[config.mk]
export PLATFORM = asap7
export DESIGN_NAME = mem_request_unit
export DESIGN_NICKNAME = d
export VERILOG_FILES = /design/src/rtl/mem_request_unit.sv
export SDC_FILE = /design/constraint.sdc
export NUM_CORES = 1
export LEC_CHECK = 0
export BUFFER_PORTS_ARGS = -buffer_cell BUFx2_ASAP7_75t_R
export CORE_ASPECT_RATIO = 1.1
export CORE_MARGIN = 1
export CORE_UTILIZATION = 48
export CORNER = WC
export DETAILED_ROUTE_END_ITERATION = 8
export GPL_TIMING_DRIVEN = 0
export PLACE_DENSITY = 0.79
export SLEW_MARGIN = 20
export SYNTH_ARGS = -nofsm -noshare
export SYNTH_HDL_FRONTEND = slang
export SYNTH_SLANG_ARGS = --single-unit
[constraint.sdc]
# times in ps, capacitances in fF
create_clock -name CLK -period 404 [get_ports CLK]
set_input_delay 20.2 -clock CLK [delete_from_list [all_inputs] [get_ports CLK]]
set_output_delay 20.2 -clock CLK [all_outputs]
set_load 1 [all_outputs]
[src/rtl/mem_request_unit.sv]
// Memory-stage requester: holds one load/store/LL/SC until dhit, stalls the pipeline
// meanwhile, sequences halt-and-flush, and keeps saturating load/store/wait counters.
module mem_request_unit #(
    parameter int CNT_W = 16
) (
    input  logic             CLK,
    input  logic             RST,
    input  logic             op_valid,
    input  logic             op_ren,
    input  logic             op_wen,
    input  logic             op_atomic,
    input  logic             op_halt,
    input  logic [31:0]      op_addr,
    input  logic [31:0]      op_wdata,
    input  logic             dhit,
    input  logic [31:0]      dmemload,
    input  logic             flushed,
    output logic             dmemREN,
    output logic             dmemWEN,
    output logic             datomic,
    output logic [31:0]      dmemaddr,
    output logic [31:0]      dmemstore,
    output logic             halt,
    output logic             stall,
    output logic [31:0]      rdata,
    output logic             rdata_valid,
    output logic             op_err,
    output logic             done,
    output logic [CNT_W-1:0] load_cnt,
    output logic [CNT_W-1:0] store_cnt,
    output logic [CNT_W-1:0] wait_cnt
);

    typedef enum logic [1:0] {IDLE, REQ, HALT_WAIT, HALTED} state_e;

    state_e            state_q, state_d;
    logic              rd_q, rd_d, wr_q, wr_d, atomic_q, atomic_d;
    logic [31:0]       addr_q, addr_d, wdata_q, wdata_d, rdata_q, rdata_d;
    logic [CNT_W-1:0]  load_cnt_q, load_cnt_d, store_cnt_q, store_cnt_d, wait_cnt_q, wait_cnt_d;

    logic in_req, op_legal, op_bad, read_hit, stall_c;

    function automatic logic [CNT_W-1:0] sat_inc(input logic [CNT_W-1:0] c);
        return (c == {CNT_W{1'b1}}) ? c : c + {{(CNT_W-1){1'b0}}, 1'b1};
    endfunction

    // op_halt outranks the direction bits, so halt ops are never flagged as errors.
    assign op_legal = op_valid && !op_halt && (op_ren ^ op_wen) && (op_addr[1:0] == 2'b00);
    assign op_bad   = op_valid && !op_halt && ((op_ren && op_wen) || (op_addr[1:0] != 2'b00));
    assign in_req   = (state_q == REQ);
    assign read_hit = in_req && rd_q && dhit;

    always_comb begin
        // NOTE: every _d gets a default before the case, so no path can infer a latch.
        state_d     = state_q;
        rd_d        = rd_q;
        wr_d        = wr_q;
        atomic_d    = atomic_q;
        addr_d      = addr_q;
        wdata_d     = wdata_q;
        rdata_d     = read_hit ? dmemload : rdata_q;
        load_cnt_d  = load_cnt_q;
        store_cnt_d = store_cnt_q;
        wait_cnt_d  = wait_cnt_q;
        stall_c     = 1'b0;
        case (state_q)
            IDLE: begin
                if (op_valid && op_halt) begin
                    state_d = HALT_WAIT;
                    stall_c = 1'b1;
                end else if (op_legal) begin
                    state_d  = REQ;
                    rd_d     = op_ren;
                    wr_d     = op_wen;
                    atomic_d = op_atomic;
                    addr_d   = {op_addr[31:2], 2'b00};
                    wdata_d  = op_wdata;
                    stall_c  = 1'b1;
                end
            end
            REQ: begin
                if (dhit) begin
                    state_d = IDLE;
                    if (rd_q) load_cnt_d = sat_inc(load_cnt_q);
                    if (wr_q) store_cnt_d = sat_inc(store_cnt_q);
                end else begin
                    stall_c    = 1'b1;
                    wait_cnt_d = sat_inc(wait_cnt_q);
                end
            end
            HALT_WAIT: begin
                stall_c = 1'b1;
                if (flushed) state_d = HALTED;
            end
            default: stall_c = 1'b1;
        endcase
    end

    always_ff @(posedge CLK) begin
        // NOTE: the held request and rdata are reset too, since every output must read 0 after RST.
        if (RST) begin
            state_q     <= IDLE;
            rd_q        <= 1'b0;
            wr_q        <= 1'b0;
            atomic_q    <= 1'b0;
            addr_q      <= '0;
            wdata_q     <= '0;
            rdata_q     <= '0;
            load_cnt_q  <= '0;
            store_cnt_q <= '0;
            wait_cnt_q  <= '0;
        end else begin
            state_q     <= state_d;
            rd_q        <= rd_d;
            wr_q        <= wr_d;
            atomic_q    <= atomic_d;
            addr_q      <= addr_d;
            wdata_q     <= wdata_d;
            rdata_q     <= rdata_d;
            load_cnt_q  <= load_cnt_d;
            store_cnt_q <= store_cnt_d;
            wait_cnt_q  <= wait_cnt_d;
        end
    end

    // Outputs are forced low while RST is asserted so that no state leaks out during reset.
    assign dmemREN     = !RST && in_req && rd_q;
    assign dmemWEN     = !RST && in_req && wr_q;
    assign datomic     = !RST && in_req && atomic_q;
    assign dmemaddr    = (!RST && in_req) ? addr_q : 32'h0;
    assign dmemstore   = (!RST && in_req && wr_q) ? wdata_q : 32'h0;
    assign rdata_valid = !RST && read_hit;
    assign rdata       = RST ? 32'h0 : rdata_d;
    assign stall       = !RST && stall_c;
    assign op_err      = !RST && (state_q == IDLE) && op_bad;
    assign halt        = !RST && ((state_q == HALT_WAIT) || (state_q == HALTED));
    assign done        = !RST && (state_q == HALTED);
    assign load_cnt    = load_cnt_q;
    assign store_cnt   = store_cnt_q;
    assign wait_cnt    = wait_cnt_q;

endmodule
==> Implementation_results.wiki, run 1 <==
{| class="wikitable"
! Metric !! Value
|-
| Std-Cell Rows || 56
|-
| Final Critical Period || 538 ps
|-
| Total of flip-flops plus latches after synthesis || 147
|-
| Maximum operating frequency || 1.86 GHz
|-
| Run status || finished with violations
|-
| Async set-reset flop share out of synthesis || 0%
|-
| Final GP Congestion || 0.565
|-
| Global-route wire length before repair || 4.58 mm
|-
| Per-cell routed wire length || 2.21 um
|-
| DRT Wirelength || 3.29 mm
|-
| Power density of the placed cells || 4980 mW/mm^2
|-
| CP Cell Sequence || BUFx3, BUFx6f, BUFx6f, OR3x1, BUFx6f, OR2x6, BUFx12f, NOR2x2, BUFx3
|-
| Number of top-level design ports || 257
|-
| Number of design-rule violations left by the first detailed-router iteration || 192
|-
| Aggregate global-route resource usage || 12.6%
|-
| Violated checks || negative setup slack
|-
| Synth cell count leaders || 147 x DFFHQNx1, 141 x BUFx2, 110 x NAND2x1
|-
| Synthesized area per cell || 0.126 sq um
|-
| TritonCTS clock tree || built
|-
| Measured slew at the worst slew-check pin || 97.6 ps
|-
| Combined area of all synthesized cells || 103 sq um
|-
| Pin count of the biggest net entering global routing || 17
|-
| Cell area after layout || 167 sq um
|-
| Slowest library cell on the worst path || DFFHQNx1
|-
| Most repeated cell in the gate-level netlist after synthesis || DFFHQNx1
|-
| Setup-violating endpoint count in the final report || 141
|-
| Hold Fails Final Rpt || 0
|-
| Most used cell, CP || BUFx6f
|-
| Final critical-path setup slack || -134 ps
|-
| Remaining max-slew budget at the tightest pin || 69.5%
|-
| Clock network power share || 45.7%
|-
| DRC violation count after routing || 0
|-
| GRT Residual Overflow || 0
|-
| Post-synthesis cell type with the largest combined area || DFFHQNx1
|-
| Total die area || 278 sq um
|-
| Number of buffer and inverter instances along the worst setup path || 6
|-
| Leakage Power || 2810 nW
|-
| Layout overhead on the synthesized area || 61.3%
|-
| Proportion of power drawn by combinational gates || 12.0%
|-
| Detailed-router iteration count before antenna repair || 4
|-
| Insertion delay to the later sink of the worst-skew pair || 124 ps
|-
| Width of the chip || 16.0 um
|-
| Root Buffer Master || BUFx4
|-
| Synth top area share || 41.5%
|-
| Via density per instance || 6.57
|-
| Most frequently used flop master after synthesis || DFFHQNx1
|-
| Port Buffers || 254
|-
| Data required time of the worst path || 384 ps
|-
| Maximum fanout along the worst path || 6
|-
| Post-placement cell count || 1186
|-
| Via count of the first global-routing pass || 9138
|-
| Type of origin of the critical path || flip-flop
|-
| Max cap viols || 0
|-
| Clock Sinks || 147
|-
| Initial Utilization || 49.1%
|-
| Worst reg2reg setup slack || -83 ps
|-
| Wire length on M4 || 299 um
|-
| Kind of path behind the tightest hold check || in2reg
|-
| Area after detailed placement || 126 sq um
|-
| Switching fraction of total power || 22.6%
|-
| Buffer depth of the longest clock path || 2
|-
| Post-DP HPWL || 1.80 mm
|-
| Setup repair after global routing missed its margin || yes
|-
| Detailed-route via count || 9743
|-
| Routed length on M2 || 1.05 mm
|-
| CP endpoint kind || output pin
|-
| Final critical-path share of the clock period || 133%
|-
| Slew Limit Fails || 0
|-
| Top post-synthesis cells by area || DFFHQNx1 41%, OA211x2 12%, BUFx2 9.9%
|-
| Distinct cells, synth || 31
|-
| Clock skew after layout || 8.74 ps
|-
| Internal power summed over all cells || 0.640 mW
|-
| Non-filler cells in the finished layout || 1484
|-
| Post-route ant nets || 0
|-
| Mapped Cells || 819
|-
| Synthesis warning total || 1
|-
| DIE HEIGHT || 17.4 um
|-
| Depth of the CTS H-tree || 4
|-
| Critical path's largest stage delay || 82 ps
|-
| Highest ir drop seen on vdd || 3.19 mV
|-
| Net count, final || 1464
|-
| Part of the Yosys area used for sequential elements || 41.5%
|-
| N_diodes || 0
|-
| Number of CTS-inserted buffers || 17
|-
| Data arrival, critical path || 518 ps
|-
| Crit Path Category || reg2out
|-
| Share of post-route cells with drive strength above 1 || 67.7%
|-
| Routed wl M3 || 1.74 mm
|-
| Area of the core || 211 sq um
|-
| Crit path max-delay family || buffers and inverters
|-
| Power dissipated by switching net loads || 0.188 mW
|-
| Sequential Power Share || 42.3%
|-
| Clock transition at the register clock pins on the worst setup and hold paths after CTS || 24 ps
|}
cell type report:
cell class              instances  area (sq um)
clock buffers                  24          5.42
clock inverters                 8          1.25
plain buffers                 108          12.2
tie cells                       2        0.0875
inverters                      58          2.60
flip-flops and latches        147          42.9
fillers                       822          43.9
well taps                     112          3.27
multi-input cells             456          50.5
repair buffers                569          48.5
routing by layer:
metal	track usage, %	up-vias	part of all wire (%)
M1	-	3708	-
M2	25.4	5126	32
M3	27.6	722	53
M4	3.81	187	9.1
M5	4.50	0	5.8
M6	0	0	0
M7	0	-	0
kinds of logic (layout without fill, tap and decap cells):
group / count (synthesis) / after routing / share of synthesized area [%]
and+or+nand+nor: 290 / 291 / 25.5
DFF: 147 / 147 / 41.5
buffers and inverters: 216 / 767 / 14.1
AOI/OAI and AO/OA: 154 / 154 / 17.1
xor gates and xnor gates: 11 / 11 / 1.73
other: 1 / 2 / 0.0423
registers in the layout, summed over array words and instances (netlist names):
signal and flops:
atomic_q 1, load_cnt 16, wdata_q 32, state_q 2
addr_q 30, wait_cnt 16, rd_q 1, store_cnt 16
rdata_q 32, wr_q 1
worst min-delay path, stage by stage:
cell and delay (ps):
BUFx2 25, BUFx2 28, BUFx2 27, OA211x2 47
path summary, 6_finish.rpt:
| check | from | end | depth (start not counted) |
|---|---|---|---|
| max | state_q[0] | dmemstore[29] | 9 |
| min | op_wdata[19] | wdata_q[19] | 4 |
| max reg2reg | state_q[0] | store_cnt[8] | 9 |
| min reg2reg | wait_cnt[15] | wait_cnt[15] | 1 |
power groups by stage:
stage	clock (mW)	sequential, mW	combinational (mW)
6_report	0.379	0.351	0.0995
2_1_floorplan	0	0.362	0.0284
4_1_cts	0.380	0.351	0.0867
3_5_place_dp	0	0.362	0.0481
3_3_place_gp	0	0.362	0.0478
5_1_grt	0.393	0.351	0.103
cells in the final DEF (no fill, tap or decap), types with 2 or more instances in the layout:
| master | synthesis | layout |
|---|---|---|
| OR2x2 | 8 | 7 |
| XNOR2x1 | 2 | 2 |
| NOR3x1 | 4 | 2 |
| NAND2x2 | 0 | 7 |
| INVx2 | 0 | 2 |
| TIELOx1 | 1 | 2 |
| NOR2x1 | 76 | 13 |
| INVx1 | 58 | 55 |
| BUFx4f | 1 | 4 |
| BUFx3 | 11 | 103 |
| INVx6 | 0 | 4 |
| CKINVDCx5p33 | 0 | 2 |
| BUFx12f | 0 | 40 |
| AO21x1 | 16 | 16 |
| BUFx2 | 141 | 502 |
| OAI21x1 | 19 | 19 |
| BUFx24 | 0 | 4 |
| DFFHQNx1 | 147 | 147 |
| NOR2x2 | 0 | 63 |
| OR4x2 | 4 | 4 |
| AOI21x1 | 7 | 7 |
| OR4x1 | 15 | 15 |
| OA211x2 | 103 | 103 |
| BUFx6f | 4 | 30 |
| AND3x1 | 24 | 24 |
| AND2x2 | 11 | 11 |
| OR2x6 | 0 | 2 |
| AOI211x1 | 4 | 4 |
| BUFx4 | 0 | 2 |
| OR3x1 | 26 | 25 |
| OA21x2 | 4 | 4 |
| OR5x1 | 8 | 8 |
| BUFx10 | 0 | 16 |
| NOR3x2 | 0 | 2 |
| XNOR2x2 | 9 | 9 |
| NAND2x1 | 110 | 103 |
| INVx3 | 0 | 3 |
timing repair:
| item | 4_1_cts | 5_1_grt |
|---|---|---|
| setup buffers | 37 | 25 |
| hold buffers | 190 | 50 |
| pin swaps | 25 | 47 |
| setup endpoints to repair | 227 | 206 |
| cloned | 9 | 12 |
| resized for setup | 233 | 138 |
| endpoints found under the hold margin | 107 | 49 |
metrics by stage:
| step | hold WS, ps | total power, mW | TNS, ps | utilization, % | worst slack, ps |
|---|---|---|---|---|---|
| floorplan | 46.7 | 0.390 | -500 | - | -44.6 |
| global placement | 85.3 | 0.410 | -8114 | 59.7 | -72.1 |
| detailed placement | 86.2 | 0.410 | -7993 | 59.7 | -70.9 |
| CTS | 0.0717 | 0.818 | -13757 | 75.4 | -131 |
| global route | -2.44 | 0.847 | -15799 | 79.1 | -150 |
| finish | 4.55 | 0.830 | -13611 | 79.1 | -134 |
No activity file was read; power rests on OpenSTA's default activity.
==> inputs of run 2 (changes only) <==
Settings changed: TNS_END_PERCENT set to 1.
==> run 2 against run 1 <==
Critical endpoint is now rdata[9]. Via count down 6.9%. Largest power group unchanged. First-iteration DRC count down 22%. Combinational power down 19%. Critical path type unchanged. Largest cell class unchanged. The flow still finishes with violations (negative setup slack).
==> Implementation_results.wiki, run 2 (synthesis results as in run 1) <==
{| class="wikitable"
! Metric !! Value
|-
| Run status || finished with violations (unchanged)
|-
| Violated checks || negative setup slack (unchanged)
|-
| Most used cell, CP || BUFx6f (unchanged)
|-
| Switching fraction of total power || 22.1% (was 22.6%)
|-
| Setup-violating endpoint count in the final report || 136 (was 141)
|-
| Aggregate global-route resource usage || 11.6% (was 12.6%)
|-
| Per-cell routed wire length || 1.96 um (was 2.21 um)
|-
| Setup repair after global routing missed its margin || yes (unchanged)
|-
| Clock transition at the register clock pins on the worst setup and hold paths after CTS || 26 ps (was 24 ps)
|-
| Slowest library cell on the worst path || DFFHQNx1 (unchanged)
|-
| TritonCTS clock tree || built (unchanged)
|-
| Slew Limit Fails || 0 (unchanged)
|-
| Registers with the most flip-flops || rdata_q: 32 flops, wdata_q: 32 flops, addr_q: 30 flops (unchanged)
|-
| Maximum operating frequency || 1.92 GHz (was 1.86 GHz)
|-
| Final Critical Period || 520 ps (was 538 ps)
|-
| PnR Total Power || 0.815 mW (was 0.830 mW)
|-
| Area of the core || 211 sq um (unchanged)
|-
| Global-route wire length before repair || 4.18 mm (was 4.58 mm)
|-
| Highest ir drop seen on vdd || 3.27 mV (was 3.19 mV)
|-
| Critical path's largest stage delay || 87 ps (was 82 ps)
|-
| GRT Residual Overflow || 0 (unchanged)
|-
| Power dissipated by switching net loads || 0.180 mW (was 0.188 mW)
|-
| N_diodes || 0 (unchanged)
|-
| Most frequent standard cell in the layout excluding fill and tap cells || BUFx2 (unchanged)
|-
| Fin Setup TNS || -11560 ps (was -13611 ps)
|-
| Buffer depth of the longest clock path || 2 (unchanged)
|-
| Detailed-route via count || 9066 (was 9743)
|-
| Leakage Power || 2480 nW (was 2810 nW)
|-
| Via density per instance || 6.36 (was 6.57)
|-
| Type of origin of the critical path || flip-flop (unchanged)
|-
| Measured slew at the worst slew-check pin || 105 ps (was 97.6 ps)
|-
| Initial Utilization || 49.1% (unchanged)
|-
| Share of post-route cells with drive strength above 1 || 61.1% (was 67.7%)
|-
| Proportion of power drawn by combinational gates || 9.9% (was 12.0%)
|-
| Final critical-path share of the clock period || 129% (was 133%)
|-
| Data required time of the worst path || 384 ps (about the same)
|-
| Width of the chip || 16.0 um (unchanged)
|-
| CP Cell Sequence || BUFx6f, OR4x2, BUFx6f, BUFx12f, NAND2x1, OA211x2, BUFx3 (was BUFx3, BUFx6f, BUFx6f, OR3x1, BUFx6f, OR2x6, BUFx12f, NOR2x2, BUFx3)
|-
| Power density of the placed cells || 5330 mW/mm^2 (was 4980 mW/mm^2)
|-
| Kind of path behind the tightest hold check || in2reg (unchanged)
|-
| DIE HEIGHT || 17.4 um (unchanged)
|-
| Area after detailed placement || 125 sq um (was 126 sq um)
|-
| Clock skew after layout || 8.36 ps (was 8.74 ps)
|-
| Final GP Congestion || 0.572 (was 0.565)
|-
| Pin count of the biggest net entering global routing || 17 (unchanged)
|-
| Final core utilization || 72.6% (was 79.1%)
|-
| Clock Sinks || 147 (unchanged)
|-
| DRT Wirelength || 2.80 mm (was 3.29 mm)
|-
| Detailed-router iteration count before antenna repair || 6 (was 4)
|-
| Port Buffers || 254 (unchanged)
|-
| DRC violation count after routing || 0 (unchanged)
|-
| Std-Cell Rows || 56 (unchanged)
|-
| CP endpoint kind || output pin (unchanged)
|-
| Hold WS || 4.01 ps (was 4.55 ps)
|-
| Clock network power share || 47.1% (was 45.7%)
|-
| Remaining max-slew budget at the tightest pin || 67.1% (was 69.5%)
|-
| Data arrival, critical path || 500 ps (was 518 ps)
|-
| Number of design-rule violations left by the first detailed-router iteration || 150 (was 192)
|-
| Number of CTS-inserted buffers || 17 (unchanged)
|-
| Post-route ant nets || 0 (unchanged)
|-
| Commonest cells after routing, fill and taps aside || 518 x BUFx2, 147 x DFFHQNx1, 107 x NAND2x1 (was 502 x BUFx2, 147 x DFFHQNx1, 103 x BUFx3, 103 x NAND2x1, 103 x OA211x2)
|-
| Insertion delay to the later sink of the worst-skew pair || 123 ps (was 124 ps)
|-
| Root Buffer Master || BUFx4 (unchanged)
|-
| Net count, final || 1406 (was 1464)
|-
| Total die area || 278 sq um (unchanged)
|-
| Number of top-level design ports || 257 (unchanged)
|-
| Hold Fails Final Rpt || 0 (unchanged)
|-
| Final critical-path setup slack || -116 ps (was -134 ps)
|-
| Cell area after layout || 153 sq um (was 167 sq um)
|-
| Internal power summed over all cells || 0.632 mW (was 0.640 mW)
|-
| Layout overhead on the synthesized area || 47.9% (was 61.3%)
|-
| Max cap viols || 0 (unchanged)
|-
| Crit Path Category || reg2out (unchanged)
|-
| Maximum fanout along the worst path || 5 (was 6)
|-
| Via count of the first global-routing pass || 8553 (was 9138)
|-
| Post-DP HPWL || 1.78 mm (was 1.80 mm)
|-
| Sequential Power Share || 43.0% (was 42.3%)
|-
| Depth of the CTS H-tree || 4 (unchanged)
|}
==> run 2: cell types whose count changed in the layout (fill, tap and decap cells not counted), sizes merged <==
cell / previous run / this run
INV: 64 / 63
OR2: 10 / 9
BUF: 701 / 645
==> run 2: area by class of cell <==
type | count | area [sq um]
Inverter | 58 | 2.57
Buffer | 124 | 11.7
Tap cell | 112 | 3.27
Clock buffer | 25 | 5.58
Sequential cell | 147 | 42.9
Multi-Input combinational cell | 455 | 46.2
Tie cell | 2 | 0.0875
Clock inverter | 7 | 1.20
Fill cell | 987 | 57.8
Timing Repair Buffer | 496 | 39.4
==> run 2: power by group through the flow <==
stage / sequential, mW / combinational, mW / clock (mW)
floorplan: 0.362 / 0.0282 / 0
global placement: 0.362 / 0.0478 / 0
detailed placement: 0.362 / 0.0481 / 0
CTS: 0.350 / 0.0762 / 0.386
global route: 0.350 / 0.0842 / 0.396
finish: 0.350 / 0.0807 / 0.384
==> run 2: what timing repair did <==
item,in CTS,in global routing
gates cloned,3,7
setup buffers,11,8
pin swaps,25,29
endpoints found under the setup margin,228,182
resized for setup,121,56
hold buffers,193,21
hold endpoints to repair,107,21
==> run 2: final timing paths <==
path | from | to | slack [ps] | cells after the start
worst max register to register | state_q[0] | store_cnt[13] | -78 | 8
worst min register to register | wait_cnt[15] | wait_cnt[15] | 91 | 1
worst min-delay path | dmemload[11] | rdata_q[11] | 4 | 4
worst max-delay path | state_q[0] | rdata[9] | -116 | 7
==> run 2: metrics by stage <==
stage,setup WS (ps),instances
final,-116,1426
after global routing,-131,1426
after CTS,-135,1422
after detailed placement,-101,1186
after global placement,-98.5,1186
after floorplan,-45.0,820
==> run 2: per-layer routing <==
layer,vias up,global-route usage (%),wire [um]
M1,3592,-,-
M2,4694,24.5,985
M3,630,24.3,1410
M4,150,3.36,267
M5,0,4.24,133
M6,0,0,0
M7,-,0,0
==> run 2: critical path, delay by kind of cell (launching register included) <==
| family | cells | cell delay, ps |
|---|---|---|
| buffers and inverters | 4 | 139 |
| and+or+nand+nor | 2 | 103 |
| AOI/OAI and AO/OA | 1 | 46 |
| DFF | 1 | 87 |
==> inputs of run 3 (changes only) <==
==> constraint.sdc (replaced) <==
# times in ps, capacitances in fF
create_clock -name CLK -period 404 [get_ports CLK]
set_input_delay 40.4 -clock CLK [delete_from_list [all_inputs] [get_ports CLK]]
set_output_delay 40.4 -clock CLK [all_outputs]
set_load 1 [all_outputs]
==> run 3 against run 2 <==
The flow still finishes with violations (negative setup slack). Final cell count fell by 6.0%. Global-route usage shrank 0.76 points. Sequential cell count unchanged. Routed wire length fell by 5.5%.
==> Implementation_results.wiki, run 3 (synthesis results as in run 1) <==
{| class="wikitable"
! Metric !! Value
|-
| Worst Hold Depth || 4 (unchanged)
|-
| Final critical-path share of the clock period || 134% (was 129%)
|-
| Maximum operating frequency || 1.85 GHz (was 1.92 GHz)
|-
| Type of origin of the critical path || flip-flop (unchanged)
|-
| Number of buffer and inverter instances along the worst setup path || 4 (unchanged)
|-
| DIE HEIGHT || 17.4 um (unchanged)
|-
| Data arrival, critical path || 501 ps (was 500 ps)
|-
| Via count of the first global-routing pass || 8306 (was 8553)
|-
| Number of design-rule violations left by the first detailed-router iteration || 174 (was 150)
|-
| Post-placement cell count || 1186 (unchanged)
|-
| Net count, final || 1321 (was 1406)
|-
| Via density per instance || 6.49 (was 6.36)
|-
| Post-route ant nets || 0 (unchanged)
|-
| Critical path's largest stage delay || 88 ps (was 87 ps)
|-
| Commonest cells after routing, fill and taps aside || 418 x BUFx2, 147 x DFFHQNx1, 109 x NAND2x1 (was 518 x BUFx2, 147 x DFFHQNx1, 107 x NAND2x1)
|-
| Per-cell routed wire length || 1.97 um (was 1.96 um)
|-
| Depth of the CTS H-tree || 4 (unchanged)
|-
| Registers with the most flip-flops || rdata_q: 32 flops, wdata_q: 32 flops, addr_q: 30 flops (unchanged)
|-
| Sink of the worst hold path || wait_cnt[15] (was rdata_q[11])
|-
| Cell area after layout || 146 sq um (was 153 sq um)
|-
| Number of CTS-inserted buffers || 17 (unchanged)
|-
| Clock skew after layout || 8.31 ps (was 8.36 ps)
|-
| Maximum fanout along the worst path || 6 (was 5)
|-
| DRC violation count after routing || 0 (unchanged)
|-
| Hold Fails Final Rpt || 0 (unchanged)
|-
| GRT Residual Overflow || 0 (unchanged)
|-
| Buffer depth of the longest clock path || 2 (unchanged)
|-
| Non-filler cells in the finished layout || 1341 (was 1426)
|-
| R2r startpoint || state_q[0] (unchanged)
|-
| Detailed-route via count || 8702 (was 9066)
|-
| Root Buffer Master || BUFx4 (unchanged)
|-
| Final Critical Period || 541 ps (was 520 ps)
|-
| Data required time of the worst path || 364 ps (was 384 ps)
|-
| Area of the core || 211 sq um (unchanged)
|-
| Clock Sinks || 147 (unchanged)
|-
| Kind of path behind the tightest hold check || in2reg (unchanged)
|-
| Final critical-path setup slack || -137 ps (was -116 ps)
|-
| Leakage Power || 2360 nW (was 2480 nW)
|-
| Remaining max-slew budget at the tightest pin || 69.1% (was 67.1%)
|-
| N_diodes || 0 (unchanged)
|-
| Area after detailed placement || 125 sq um (about the same)
|-
| Worst reg2reg setup slack || -76 ps (was -78 ps)
|-
| Layout overhead on the synthesized area || 41.0% (was 47.9%)
|-
| Number of top-level design ports || 257 (unchanged)
|-
| PnR Total Power || 0.762 mW (was 0.815 mW)
|-
| Run status || finished with violations (unchanged)
|-
| Max cap viols || 0 (unchanged)
|-
| TritonCTS clock tree || built (unchanged)
|-
| Total die area || 278 sq um (unchanged)
|-
| Share of post-route cells with drive strength above 1 || 59.3% (was 61.1%)
|-
| Measured slew at the worst slew-check pin || 98.8 ps (was 105 ps)
|-
| Hold WS || 7.36 ps (was 4.01 ps)
|-
| Most used cell, CP || BUFx3 (was BUFx6f)
|-
| Insertion delay to the later sink of the worst-skew pair || 123 ps (about the same)
|-
| Detailed-router iteration count before antenna repair || 4 (was 6)
|-
| Count of cell instances traversed by the critical path || 7 (unchanged)
|-
| DRT Wirelength || 2.65 mm (was 2.80 mm)
|-
| Port Buffers || 254 (unchanged)
|-
| Setup repair after global routing missed its margin || yes (unchanged)
|-
| CP endpoint kind || output pin (unchanged)
|-
| Clock transition at the register clock pins on the worst setup and hold paths after CTS || 23 ps (was 26 ps)
|-
| Final GP Congestion || 0.567 (was 0.572)
|-
| Pin count of the biggest net entering global routing || 17 (unchanged)
|-
| Most frequent standard cell in the layout excluding fill and tap cells || BUFx2 (unchanged)
|-
| Std-Cell Rows || 56 (unchanged)
|-
| Width of the chip || 16.0 um (unchanged)
|-
| Setup-violating endpoint count in the final report || 175 (was 136)
|-
| Violated checks || negative setup slack (unchanged)
|-
| Aggregate global-route resource usage || 10.8% (was 11.6%)
|-
| Hold_sp || RST (was dmemload[11])
|-
| Global-route wire length before repair || 3.92 mm (was 4.18 mm)
|-
| Power density of the placed cells || 5230 mW/mm^2 (was 5330 mW/mm^2)
|-
| Initial Utilization || 49.1% (unchanged)
|-
| CP Cell Sequence || BUFx3, OR4x2, BUFx6f, BUFx12f, NAND2x1, OA211x2, BUFx3 (was BUFx6f, OR4x2, BUFx6f, BUFx12f, NAND2x1, OA211x2, BUFx3)
|-
| Reg-to-reg critical path endpoint || store_cnt[13] (unchanged)
|-
| Slew Limit Fails || 0 (unchanged)
|-
| Crit path max-delay family || buffers and inverters (unchanged)
|-
| Crit Path Category || reg2out (unchanged)
|-
| Highest ir drop seen on vdd || 2.60 mV (was 3.27 mV)
|-
| Post-DP HPWL || 1.78 mm (about the same)
|-
| Fin Setup TNS || -13245 ps (was -11560 ps)
|-
| Slowest library cell on the worst path || OR4x2 (was DFFHQNx1)
|-
| Count of cells along the worst register-to-register path || 8 (unchanged)
|-
| Fill cells || 1038 (was 987)
|}
[run 3: cell count changes in the layout (fill, tap and decap cells not counted), moves of 2 or more]
cell / delta
BUFx24: -2
NAND2x2: -2
NAND2x1: +2
BUFx6f: -8
NOR2x1: -11
BUFx3: +24
NOR2x2: +11
INVx3: +5
BUFx2: -100
CKINVDCx5p33: -2
[run 3: final cells by class]
type,count,area [sq um],area share [%]
tap,112,3.27,2.24
timing repair buffer,411,32.8,22.5
inverter,58,2.60,1.78
buffer,124,11.7,8.05
sequential,147,42.9,29.4
clock inverter,8,0.729,0.500
tie,2,0.0875,0.0600
multi-input combinational,455,46.9,32.2
clock buffer,24,4.83,3.31
[run 3: layer usage]
layer	wire [um]	vias to the layer above	track usage [%]
M1	-	3422	-
M2	947	4591	22.9
M3	1320	541	22.3
M4	243	148	3.74
M5	135	0	3.86
M6	0	0	0
M7	0	-	0
[run 3: worst max-delay path by stage]
stage	endpoint	slack (ps)	from
after floorplan	wait_cnt[10]	-45	state_q[1]
after global placement	dmemstore[11]	-103	state_q[1]
after detailed placement	dmemstore[11]	-103	state_q[1]
after CTS	rdata[2]	-152	state_q[0]
after global routing	rdata[23]	-155	state_q[0]
final	rdata[16]	-137	state_q[0]
[run 3: through the flow]
| step | util [%] | worst slack [ps] |
|---|---|---|
| finish | 69.2 | -137 |
| global route | 69.2 | -155 |
| CTS | 67.2 | -152 |
| detailed placement | 59.5 | -103 |
| global placement | 59.5 | -103 |
| floorplan | - | -45.0 |
[run 3: where the power goes]
group / switching (mW) / leakage [nW] / total (mW) / internal, mW
sequential: 0.00371 / 371 / 0.350 / 0.346
clock: 0.137 / 111 / 0.340 / 0.202
combinational: 0.0279 / 1880 / 0.0720 / 0.0422
total: 0.169 / 2360 / 0.762 / 0.591
[run 3: timing repair]
action | CTS | global route
pin swaps | 19 | 37
endpoints found under the hold margin | 102 | 30
setup buffers | 10 | 7
setup endpoints to repair | 230 | 185
resized for setup | 88 | 97
gates cloned | 1 | 10
hold buffers | 100 | 30
[run 3: worst min-delay path: stages]
cell and delay [ps]:
BUFx2 26, BUFx2 30, BUFx4f 36, AOI21x1 17
